$ cat src/rtl/image_rom_reader.sv
// Raster-scan ROM read sequencer: row-major pixels as a tagged valid/ready stream. Latency start->m_valid 3 cycles.
// Backpressure: m_ready low stalls issue once 2 reads are buffered/in flight; m_* hold until the pop.
module image_rom_reader #(
    parameter int WIDTH  = 960,
    parameter int HEIGHT = 720,
    parameter int ADDR_W = 20,
    parameter int DATA_W = 8
) (
    input  logic              clk,
    input  logic              rst_n,
    input  logic              start,
    output logic              busy,
    output logic              done,
    output logic [ADDR_W-1:0] rom_addr,
    input  logic [DATA_W-1:0] rom_dout,
    output logic              m_valid,
    input  logic              m_ready,
    output logic [DATA_W-1:0] m_data,
    output logic [10:0]       m_x,
    output logic [9:0]        m_y,
    output logic              m_sof,
    output logic              m_eol,
    output logic              m_eof
);

    localparam logic [ADDR_W-1:0] ADDR_LAST = ADDR_W'(WIDTH * HEIGHT - 1);
    localparam logic [10:0]       X_LAST    = 11'(WIDTH - 1);
    localparam logic [9:0]        Y_LAST    = 10'(HEIGHT - 1);

    typedef struct packed {
        logic [DATA_W-1:0] data;
        logic [10:0]       x;
        logic [9:0]        y;
        logic              sof;
        logic              eol;
        logic              eof;
    } pix_t;

    typedef enum logic {IDLE, RUN} state_t;

    state_t      state, state_nxt;
    logic        rd_en, inflight, rd_all, push, pop;
    logic [10:0] rx;
    logic [9:0]  ry;
    pix_t        fifo_mem [2];
    pix_t        head, wr_pix;
    logic        wr_ptr, rd_ptr;
    logic [1:0]  count;

    assign head    = fifo_mem[rd_ptr];
    assign m_valid = (count != 2'd0);
    assign pop     = m_valid & m_ready;
    assign push    = inflight;
    assign busy    = (state == RUN);

    assign m_data  = head.data;
    assign m_x     = head.x;
    assign m_y     = head.y;
    assign m_sof   = head.sof;
    assign m_eol   = head.eol;
    assign m_eof   = head.eof;

    always_comb begin
        state_nxt = state;
        case (state)
            IDLE:    if (start) state_nxt = RUN;
            RUN:     if (pop && head.eof) state_nxt = IDLE;
            default: state_nxt = IDLE;
        endcase
    end

    // A pop in the same cycle frees a slot, so issue never stalls at full rate.
    always_comb begin
        rd_en = (state == RUN) && !rd_all &&
                (((count + {1'b0, inflight}) < 2'd2) || pop);
    end

    always_comb begin
        wr_pix      = '0;
        wr_pix.data = rom_dout;
        wr_pix.x    = rx;
        wr_pix.y    = ry;
        wr_pix.sof  = (rx == '0) && (ry == '0);
        wr_pix.eol  = (rx == X_LAST);
        wr_pix.eof  = (rx == X_LAST) && (ry == Y_LAST);
    end

    always_ff @(posedge clk) begin
        if (!rst_n) begin
            state       <= IDLE;
            done        <= 1'b0;
            inflight    <= 1'b0;
            rd_all      <= 1'b0;
            rom_addr    <= '0;
            rx          <= '0;
            ry          <= '0;
            wr_ptr      <= 1'b0;
            rd_ptr      <= 1'b0;
            count       <= 2'd0;
            fifo_mem[0] <= '0;
            fifo_mem[1] <= '0;
        end else begin
            state    <= state_nxt;
            done     <= (state == RUN) && (state_nxt == IDLE);
            inflight <= rd_en;

            if (state == IDLE && start) begin
                rom_addr <= '0;
                rx       <= '0;
                ry       <= '0;
                rd_all   <= 1'b0;
            end else begin
                if (rd_en) begin
                    rom_addr <= rom_addr + 1'b1;
                    if (rom_addr == ADDR_LAST) rd_all <= 1'b1;
                end
                if (push) begin
                    if (rx == X_LAST) begin
                        rx <= '0;
                        ry <= ry + 1'b1;
                    end else begin
                        rx <= rx + 1'b1;
                    end
                end
            end

            if (push) begin
                fifo_mem[wr_ptr] <= wr_pix;
                wr_ptr           <= ~wr_ptr;
            end
            if (pop) rd_ptr <= ~rd_ptr;

            case ({push, pop})
                2'b10:   count <= count + 1'b1;
                2'b01:   count <= count - 1'b1;
                default: count <= count;
            endcase
        end
    end

endmodule
$ cat config.mk
export PLATFORM = ihp-sg13g2
export DESIGN_NAME = image_rom_reader
export DESIGN_NICKNAME = d
export VERILOG_FILES = /design/src/rtl/image_rom_reader.sv
export SDC_FILE = /design/constraint.sdc
export NUM_CORES = 1
export LEC_CHECK = 0
export BUFFER_PORTS_ARGS = -buffer_cell sg13g2_buf_2
export CAP_MARGIN = 20
export CORE_MARGIN = 20
export CORE_UTILIZATION = 35
export CTS_BUF_LIST = sg13g2_buf_4 sg13g2_buf_8
export CTS_CLUSTER_DIAMETER = 200
export CTS_CLUSTER_SIZE = 8
export DETAILED_ROUTE_END_ITERATION = 16
export GPL_TIMING_DRIVEN = 1
export HOLD_SLACK_MARGIN = 0.12
export PLACE_DENSITY_LB_ADDON = 0.08
export SYNTH_ARGS = -nofsm -noshare
export SYNTH_HDL_FRONTEND = slang
export SYNTH_SLANG_ARGS = --single-unit
$ cat constraint.sdc
create_clock -name clk -period 1.1 [get_ports clk]
set_input_delay 0.22 -clock clk [delete_from_list [all_inputs] [get_ports clk]]
set_output_delay 0.22 -clock clk [all_outputs]
set_load 0.02 [all_outputs]
Yosys cells after proc, flatten, opt, wreduce, memory -nomap -nowiden:

Memories as Yosys holds them, arrays and structs flattened. A register that Yosys moved wholly into a read port is not among the register bits.
Index checks and enable logic that the tools add are counted.

* multiplexer cells: 14
* magnitude comparators: 1
* reduce and logical (&&, ||, !) cells: 17
* add/subtract/negate cells: 6
* eq/ne operators: 5
* bitwise operators: 6

Operators with widths (number)
* 32-bit 2-to-1 mux: 1
* 32-bit OR reduction: 1
* 20-bit by 1-bit adder with 20-bit output (second input constant): 1
* 20-bit equality test (second input constant): 1
* 11-bit by 1-bit adder with 11-bit output (second input constant): 1
* 11-bit by 10-bit equality test with 1-bit output (second input constant): 1
* 11-bit logical NOT: 1
* 11-bit 2-to-1 mux: 1
* 10-bit by 1-bit adder with 10-bit output (second input constant): 1
* 10-bit equality test (second input constant): 1
* 10-bit logical NOT: 1
* 1-bit 2-to-1 mux: 10
* 1-bit logical AND: 7
* 1-bit inverter: 5
* 2-bit case mux with 2 select lines: 1
* 2-bit AND reduction: 2
* 2-bit nonzero test: 2
* 2-bit by 1-bit adder with 2-bit output: 1
* 2-bit by 1-bit adder with 2-bit output (second input constant): 1
* 2-bit by 1-bit equality test with 1-bit output (second input constant): 1
* 2-bit equality test (second input constant): 1
* 2-bit less-than comparator (second input constant): 1
* 1-bit case mux with 2 select lines: 1
* 2-bit OR reduction: 1
* other kinds (4): 4

* word-level logic and storage cells: 60
* input bits: 12
* memories: 1
* register bits: 49
* memory bits (writable): 64
* output and inout port bits: 55

Memories
* fifo_mem: depth 2, bits a word 32, rd ports 1, clocked after Yosys merged registers in 1, wr ports 2, RTL line 45 `pix_t fifo_mem [2];`

Logic depth before layout (Yosys ltp):

Gate-level depths: netlist of run 1.

* depth after elaboration: 7
* gate-level depth with buffers: 8
* gate-level depth less buffers: 5

Worst setup path before layout of run 1:

OpenSTA, ideal clock, no wires.

* kind: register to register
* from: reg state (netlist: busy)
* to: reg rom_addr[18]
* arrival: 1083 ps
* library setup time: 126 ps
* buffers on the path: 3
* clock period less this slack: 1209 ps
* path slack: -109 ps
* required time: 974 ps
* stages on the path, launching flop included: 9
* cell sequence: dfrbpq_1 buf_2 nand3_1 nor4_1 buf_2 nand3_1 buf_1 or3_1 a21oi_1

* word-level cells in the longest chain between the ends: 3
* elaborated cells between the ends (all ways): 5
* classes of those cells: bitwise (1); reduce/logical (4)

Ends and longest elaborated chain
* start: declaration: RTL line 41 `state_t state, state_nxt;`
* start signal: assignment: RTL line 103 `state <= state_nxt;`
* 1-bit inverter: RTL line 107 `if (state == IDLE && start) begin`
* 1-bit logical AND: RTL line 107
* 2-bit OR reduction (no source line)
* end signal: assignment: RTL line 114 `rom_addr <= rom_addr + 1'b1;`
* end: declaration: RTL line 14 `output logic [ADDR_W-1:0] rom_addr,`

Parallel ways exist; a longest one is shown, timed or not.
A chain may end at the register's enable or synchronous reset.

==> results of run 1 <==
## power by group through the flow
stage | clock, µW | sequential [µW] | combinational [µW]
after floorplan | 0 | 5720 | 196
after global placement | 0 | 5720 | 331
after detailed placement | 0 | 5720 | 332
after CTS | 4870 | 5680 | 364
after global routing | 5120 | 5680 | 419
final | 4790 | 5680 | 378
## worst max-delay path, stage by stage (launching register included)
cell and delay, ps:
dfrbpq_2 200, buf_8 100, buf_2 100, mux2_1 160, buf_2 100
## cells in the final DEF (no fill, tap or decap), types with 34 or more instances in the layout
master / n
tiehi: 114
dfrbpq_1: 94
buf_2: 90
buf_1: 84
inv_1: 80
buf_8: 70
nand3_1: 52
nor2_1: 42
o21ai_1: 39
mux2_1: 34
## cell type report
class                      count  area share, %
multi-input combinational    345           27.0
clock inverter                14          0.537
inverter                      66           2.53
clock buffer                  49           8.15
sequential                   114           39.6
tie                          114           5.83
timing repair buffer         215           16.4
## cells by family after synthesis
logic type | after synthesis
AO/OA/AOI/OAI | 82
XOR/XNOR | 34
buffers and inverters | 112
flip-flops | 114
multiplexers | 36
other | 1
AND/OR/NAND/NOR | 193
## worst max-delay path by stage
| stage | startpoint | to | slack (ps) | depth (start not counted) |
|---|---|---|---|---|
| after CTS | flop | m_x[9] | -120 | 3 |
| after global routing | flop | m_x[2] | -150 | 4 |
| after floorplan | busy$_SDFF_PN0_ | rom_addr[15]$_SDFFE_PP0P_ | -40 | 7 |
| after detailed placement | m_ready | rom_addr[9]$_SDFFE_PP0P_ | -190 | 9 |
| after global placement | rx[0]$_SDFFE_PP0P_ | rx[7]$_SDFFE_PP0P_ | -160 | 6 |
| final | flop | m_y[1] | -80 | 4 |
## state kept, by name, summed over array words and instances (netlist names), named ones only
name,cells
rom_addr,20
rd_ptr,1
rd_all,1
ry,10
inflight,1
done,1
rx,11
wr_ptr,1
fifo_mem,64
busy,1
count,2
## per-stage QoR
step	std cells	setup WS [ps]	util [%]	hold slack, ps
after CTS	901	-116	49.1	144
after global placement	822	-159	43.4	272
after detailed placement	823	-188	43.4	274
after floorplan	685	-38.7	-	260
final	917	-76.8	50.5	160
after global routing	917	-155	50.5	151
## per-layer routing
| layer | track usage, % | up-vias | part of all wire, % |
|---|---|---|---|
| Metal5 | 0 | - | 0 |
| Metal4 | 0 | 0 | 0.72 |
| Metal3 | 10.5 | 35 | 45 |
| Metal2 | 14.9 | 2014 | 54 |
| Metal1 | - | 2584 | - |
## repair_timing
action | 4_1_cts | 5_1_grt
setup buffers | 6 | 16
endpoints found under the hold margin | 17 | 0
gates resized for setup | 28 | 44
cloned | 0 | 0
setup endpoints to repair | 91 | 78
pin swaps | 9 | 31
hold buffers | 9 | 0
==> impl_metrics.toml, run 1 <==
[placed_design]
numPortBuffers = 66
dp_hpwl_mm = 15.3
place_congestion = 0.511
post_dp_cell_area_um2 = 12200

[final_layout]
multi_input_area_um2 = 3820
drive_gt1_share_pct = 23.8
antenna_cells = 0
fin_area_um2 = 14200
area_growth_pct = 41.2
fin_nets = 917
nFillCells = 1697
seq_area_um2 = 5620

[setup_path]
required_ps = 880
crit_path_end_kind = "output port"
worstPathArrival_ps = 960
reg2reg_depth = 7
rr_endpoint = "rom_addr[15]$_SDFFE_PP0P_"
reg2reg_setup_slack_ps = -20
crit_type = "flop to output port"
crit_path_start_kind = "flop"
r2r-start = "rom_addr[3]$_SDFFE_PP0P_"
crit_fanout = 8

[clocking]
insertion_delay_ps = 300
cts.reportedPaths.clkPinSlew_ps = 20
numCtsBuffers = 49
clockBufferDepth = 3
root_buffer = "buf_8"
tritoncts = "built"
cts_max_level = 5
cts.sinks = 114

[sta]
fmax_mhz = 850
relSlewSlack_pct = 91.4
drv_fanout = 1
skew_ps = 6.37
rsz0062_at_grt = "true"
setup_violations = 29
maxSlewViolCount = 0
finalCritPeriodShare_pct = 107
max_slew.worst_pin.slew_ps = 216
hold_violations = 0
finalSetupTns_ps = -1480
period_needed_ps = 1180
setup_slack_ps = -76.8

[floorplan]
die_h_um = 209
die_x_um = 209
tap_cells = 0
start_util_pct = 35.8
placeableCoreArea_um2 = 28100
ios = 67
rows = 44
dieArea_um2 = 43900

[global_routing]
grt_pass1_vias = 4961
grt_use_total_pct = 6.22
antenna_found_initial = 0
grt_max_degree = 17
globalRouteOverflowTotal = 0
grt_pass1_wl_mm = 31.8

[min_path]
min_from = "rst_n"
hold_path_end = "inflight$_SDFF_PN0_"
holdPathStages = 2
hold_class = "primary input to flop"

[status]
failed_checks = "max-fanout violations, negative setup slack"
status = "finished with violations"

[logic_synthesis]
synth_xor_area_share_pct = 4.91
ys_warn_count = 1
post_synth_num_cell_types = 30
synth_comb_area_leader = "simple AND/OR/NAND/NOR gates"
yosys-top-cells-count = "114 x dfrbpq_1, 66 x inv_1, 52 x nand3_1, 44 x nor2_1, 39 x o21ai_1"
syn_avg_cell_area_um2 = 17.6
synth_compound_area_share_pct = 7.99
synthSimpleGateAreaFrac_pct = 17.4
synth_ff_type = "dfrbpq_1"
synth_mux_area_share_pct = 6.50
yosysSeqAreaShare_pct = 55.6
syn_inst = 572
synth.area.top_cells = "dfrbpq_1 56%, mux2_1 6.5%, nand3_1 4.7%"
synthesis.area_um2 = 10000
synth_seq_cells = 114
synth_most_common_cell = "dfrbpq_1"
synth_top_area_share_pct = 55.6
synth_area_leader_cell = "dfrbpq_1"

[pwr]
comb_power_share_pct = 3.5
pwr-share-seq_pct = 52.4
internal-power_uw = 9130
p_leak_uw = 0.946
clockPowerShare_pct = 44.1
power_density_nw_per_um2 = 765
ir_drop_uv = 16800
p_sw_uw = 1720
switching_share_pct = 15.9
p_total_uw = 10800

[detailed_routing]
drcViolationCount = 0
ant_nets = 0
vias = 4633
dr_wl_metal4_um = 147
drt-pass1-iter-count = 4
wirelength_mm = 20.3
route.metal3.wl_mm = 9.10
post_drt_wl_per_cell_um = 22.1
via_per_inst = 5.05
first_iter_violations = 157
wl_metal2_mm = 11.1

[job]
cap_violations = 0
No activity file was read; power rests on OpenSTA's default activity.
==> run 2: changes to the inputs <==
Settings changed: ABC_AREA set to 1.
==> impl_metrics.toml, run 2 <==
[floorplan]
dieArea_um2 = 42600
rows = 43
die_h_um = 206
tap_cells = 0
die_x_um = 206
start_util_pct = 35.9
ios = 67
placeableCoreArea_um2 = 27000

[setup_path]
slowest_delay_ps = 180
cp-startpoint = "rx[0]$_SDFFE_PP0P_"
worstPathCellList = "nand2_2 -> inv_2 -> nand2_2 -> nor2_2 -> inv_2 -> nor3_2 -> buf_1 -> nand4_1 -> buf_4 -> buf_1 -> nor2_2 -> buf_8 -> inv_4 -> nand2_2 -> a21oi_2"
crit_path_end_kind = "flop"
crit_top_cell = "nand2_2"
crit_type = "flop to flop"
crit_path_start_kind = "flop"
required_ps = 1280
crit_fanout = 5
worst_path_max_delay_cell = "dfrbpq_2"
worstPathArrival_ps = 1490
r2r-start = "rx[0]$_SDFFE_PP0P_"

[sta]
drv_fanout = 1
finalCritPeriodShare_pct = 119
relSlewSlack_pct = 91.9
maxSlewViolCount = 0
setup_violations = 62
max_slew.worst_pin.slew_ps = 203
setup_slack_ps = -214
hold_ws_ps = 148
hold_violations = 0
period_needed_ps = 1310
skew_ps = 6.42
fmax_mhz = 761
rsz0062_at_grt = "true"

[logic_synthesis]
synth_ff_type = "dfrbpq_1"
syn_avg_cell_area_um2 = 16.6
synth.area.top_cells = "dfrbpq_1 58%, nand2_1 7.8%, o21ai_1 7.1%"
post_synth_num_cell_types = 25
syn_inst = 583
synth_area_leader_cell = "dfrbpq_1"
yosysSeqAreaShare_pct = 57.7
synth_most_common_cell = "dfrbpq_1"
synthesis.area_um2 = 9680
synth_top_area_share_pct = 57.7
yosys-top-cells-count = "114 x dfrbpq_1, 104 x nand2_1, 76 x o21ai_1, 70 x inv_1, 51 x nor2_1"
synth_seq_cells = 114
ys_warn_count = 1

[detailed_routing]
drcViolationCount = 0
post_drt_wl_per_cell_um = 21.3
wirelength_mm = 21.0
vias = 4892
ant_nets = 0
drt-pass1-iter-count = 4
via_per_inst = 4.96
first_iter_violations = 200

[final_layout]
final_common_cell = "tiehi"
fin_area_um2 = 14900
largest_reg_flops = 64
drive_gt1_share_pct = 30.0
layoutNonFillerInstCount = 987
nFillCells = 1518
antenna_cells = 0
top_register = "fifo_mem"
fin_nets = 987
layout_common_cells = "114 x tiehi, 108 x buf_1, 105 x dfrbpq_1"
reg_top3 = "fifo_mem (64), rom_addr (20), rx (11)"
area_growth_pct = 54.0

[placed_design]
post_dp_cell_area_um2 = 12300
dp_hpwl_mm = 15.2
place_congestion = 0.508
place_ws_ps = -266
dp.cells = 887
numPortBuffers = 66

[pwr]
p_total_uw = 11800
power_density_nw_per_um2 = 793
ir_drop_uv = 20200
p_leak_uw = 0.858

[global_routing]
grt_use_total_pct = 6.87
grt_pass1_wl_mm = 33.6
grt_max_degree = 17
antenna_found_initial = 0
globalRouteOverflowTotal = 0
grt_pass1_vias = 5272

[clocking]
cts.reportedPaths.clkPinSlew_ps = 20
tritoncts = "built"
insertion_delay_ps = 300
clockBufferDepth = 3
numCtsBuffers = 49
cts_max_level = 5
root_buffer = "buf_8"
cts.sinks = 114

[min_path]
hold_class = "primary input to flop"
min_from = "rom_dout[1]"

[status]
status = "finished with violations"
failed_checks = "max-fanout violations, negative setup slack"

[job]
cap_violations = 0
run 2: cell types whose count changed in the layout (fill, tap and decap cells not counted), moves of 13 or more:
cell     change
xor2_1      -14
inv_1       -18
nor3_2      +14
inv_2       +21
nand2_1     +70
xnor2_1     -13
nor3_1      +21
nand3_1     -42
nor2_2      +16
nand2_2     +21
o21ai_1     +37
a22oi_1     -31
buf_8       +17
buf_1       +24
run 2: path summary, 6_finish.rpt:
check | end | slack [ps] | cells past startpoint
setup / recovery | ry[7]$_SDFFE_PP0P_ | -210 | 15
hold / removal | fifo_mem[1][25]$_SDFFCE_PN0P_ | 150 | 3
setup reg to reg | ry[7]$_SDFFE_PP0P_ | -210 | 15
hold reg to reg | rd_ptr$_SDFFE_PN0P_ | 280 | 1
run 2: metal layers:
metal | track usage, % | wire, µm
Metal3 | 11.0 | 9170
Metal5 | 0 | 0
Metal2 | 17.0 | 11600
Metal4 | 0.148 | 241
run 2: cell type report:
| cell class | instances | area [µm²] | share of cell area [%] |
|---|---|---|---|
| Clock buffer | 49 | 1160 | 7.75 |
| Multi-Input combinational cell | 372 | 3820 | 25.6 |
| Inverter | 74 | 475 | 3.19 |
| Timing Repair Buffer | 250 | 2960 | 19.8 |
| Tie cell | 114 | 827 | 5.55 |
| Clock inverter | 14 | 76.2 | 0.511 |
| Sequential cell | 114 | 5600 | 37.6 |
run 2: cells by family (layout without fill, tap and decap cells):
group	count (synthesis)	in the layout	synth area share (%)
other cells	1	114	0.0750
buf+inv	96	387	6.09
xor+xnor	7	7	1.05
flops	114	114	57.7
mux	29	29	5.44
simple gates	242	242	20.8
compound gates	94	94	8.81
run 2: repair_timing:
item	CTS	global route
hold endpoints to repair	15	0
gates resized for setup	60	96
setup buffers	41	17
pin swaps	32	33
hold buffers	10	0
endpoints found under the setup margin	129	135
run 2: power by group:
part / switching, µW / internal [µW] / total [µW]
clock network: 1540 / 3290 / 4830
registers: 56.4 / 5760 / 5820
logic: 508 / 668 / 1180
total: 2100 / 9720 / 11800
run 2: critical path, delay by kind of cell (launching register included):
kind / cells / cell delay (ps)
AOI/OAI and AO/OA: 1 / 50
DFF: 1 / 180
buffers and inverters: 7 / 500
and+or+nand+nor: 7 / 460
run 2: stage by stage:
| step | utilization, % | setup TNS (ps) |
|---|---|---|
| CTS | 53.0 | -11220 |
| floorplan | - | -1800 |
| global placement | 45.7 | -11980 |
| finish | 55.2 | -6750 |
| detailed placement | 45.7 | -13570 |
| global route | 55.2 | -13650 |
==> run 3: changes to the inputs <==
==> constraint.sdc (replaced) <==
create_clock -name clk -period 1.1 [get_ports clk]
set_input_delay 0.22 -clock clk [delete_from_list [all_inputs] [get_ports clk]]
set_output_delay 0.22 -clock clk [all_outputs]
set_load 0.005 [all_outputs]
==> impl_metrics.toml, run 3 (synthesized netlist as in run 2, its figures left out) <==
[global_routing]
globalRouteOverflowTotal = 0
grt_pass1_wl_mm = 33.4
grt_use_total_pct = 6.86
use_metal3_pct = 11.1
grt_pass1_vias = 5327
grt_max_degree = 17
metal2_usage_pct = 16.9
busiest_layer = "Metal2"
grt_util_metal4_pct = 0.148
antenna_found_initial = 0

[setup_path]
crit_path_end_kind = "flop"
required_ps = 1280
crit_fanout = 3
worstPathArrival_ps = 1530
slowest_delay_ps = 190
crit_path_start_kind = "flop"
crit_type = "flop to flop"
worstPathCellList = "nand2_2 -> inv_2 -> nand2_2 -> nor2_2 -> inv_2 -> nor3_2 -> nand2_2 -> nor3_2 -> inv_1 -> nor3_2 -> nand2_2 -> nor2_2 -> buf_1 -> nor3_2"
worst_path_max_delay_cell = "dfrbpq_2"
reg2reg_setup_slack_ps = -250

[clocking]
cts_max_level = 5
root_buffer = "buf_8"
tritoncts = "built"
clockBufferDepth = 3
cts.reportedPaths.clkPinSlew_ps = 20
cts.sinks = 114
numCtsBuffers = 49
insertion_delay_ps = 300

[detailed_routing]
wirelength_mm = 20.9
drt-pass1-iter-count = 4
drcViolationCount = 0
ant_nets = 0
vias = 4907
first_iter_violations = 217
post_drt_wl_per_cell_um = 21.1
via_per_inst = 4.94

[final_layout]
layoutNonFillerInstCount = 994
drive_gt1_share_pct = 30.7
top_register = "fifo_mem"
reg_top3 = "fifo_mem (64), rom_addr (20), rx (11)"
post-route-util_pct = 55.0
layout_common_cells = "114 x tiehi, 114 x buf_1, 104 x dfrbpq_1"
largest_reg_flops = 64
antenna_cells = 0
area_growth_pct = 53.4
fin_nets = 994

[placed_design]
place_ws_ps = -248
place_congestion = 0.501
dp.cells = 878
dp_hpwl_mm = 14.9
numPortBuffers = 66

[floorplan]
dieArea_um2 = 42600
die_x_um = 206
rows = 43
die_h_um = 206
ios = 67
start_util_pct = 35.9
placeableCoreArea_um2 = 27000
tap_cells = 0

[pwr]
p_leak_uw = 0.854
ir_drop_uv = 16300
power_density_nw_per_um2 = 796

[sta]
relSlewSlack_pct = 91.9
finalSetupTns_ps = -6920
period_needed_ps = 1350
hold_ws_ps = 215
skew_ps = 6.48
fmax_mhz = 742
setup_violations = 63
hold_violations = 0
max_slew.worst_pin.slew_ps = 203
finalCritPeriodShare_pct = 123
maxSlewViolCount = 0
rsz0062_at_grt = "true"
drv_fanout = 1
setup_slack_ps = -248

[min_path]
hold_class = "primary input to flop"

[status]
failed_checks = "max-fanout violations, negative setup slack"
status = "finished with violations"

[job]
cap_violations = 0
run 3: cell types whose count changed in the layout (fill, tap and decap cells not counted), moves of 5 or more:
cell,delta
buf_8,-16
buf_2,+14
nand2_2,+5
buf_1,+6
nand2_1,-5
run 3: power breakdown:
part           internal [µW]  total [µW]  switching, µW
clock                   3290        4830           1540
combinational            691        1180            486
sequential              5760        5820           55.9
total                   9740       11800           2090
run 3: path summary, 6_finish.rpt:
kind	depth (start not counted)	to	start
worst max-delay path	14	ry[4]$_SDFFE_PP0P_	rx[0]$_SDFFE_PP0P_
worst min-delay path	4	count[0]$_SDFFE_PN0P_	m_ready
worst max register to register	14	ry[4]$_SDFFE_PP0P_	rx[0]$_SDFFE_PP0P_
worst min register to register	2	fifo_mem[0][20]$_SDFFCE_PN0P_	fifo_mem[0][20]$_SDFFCE_PN0P_
run 3: worst max-delay path, delay by kind of cell, from the launching register on:
family / cells / cell delay (ps)
buffers and inverters: 4 / 230
and+or+nand+nor: 10 / 820
DFF: 1 / 190
run 3: cell type report:
class,instances,area (µm²)
fill,1543,12100
sequential,114,5600
multi-input combinational,372,3840
timing repair buffer,257,2890
clock buffer,49,1160
tie,114,827
inverter,74,464
clock inverter,14,76.2
run 3: metal layers:
metal | vias to the layer above | share of wire [%] | wire, µm
Metal5 | - | 0.091 | 19
Metal4 | 2 | 1.9 | 398
Metal3 | 63 | 44 | 9250
Metal1 | 2698 | - | -
Metal2 | 2144 | 54 | 11300
run 3: timing repair:
action / CTS / global route
hold endpoints to repair: 18 / 0
setup endpoints to repair: 126 / 135
hold buffers: 10 / 0
setup buffers: 58 / 21
gates resized for setup: 63 / 82
pin swaps: 23 / 39
run 3: per-stage QoR:
step	power (µW)	instance area, µm²
after floorplan	6290	10600
after global placement	6650	12300
after detailed placement	6660	12300
after CTS	11800	14500
after global routing	12200	14900
final	11800	14900
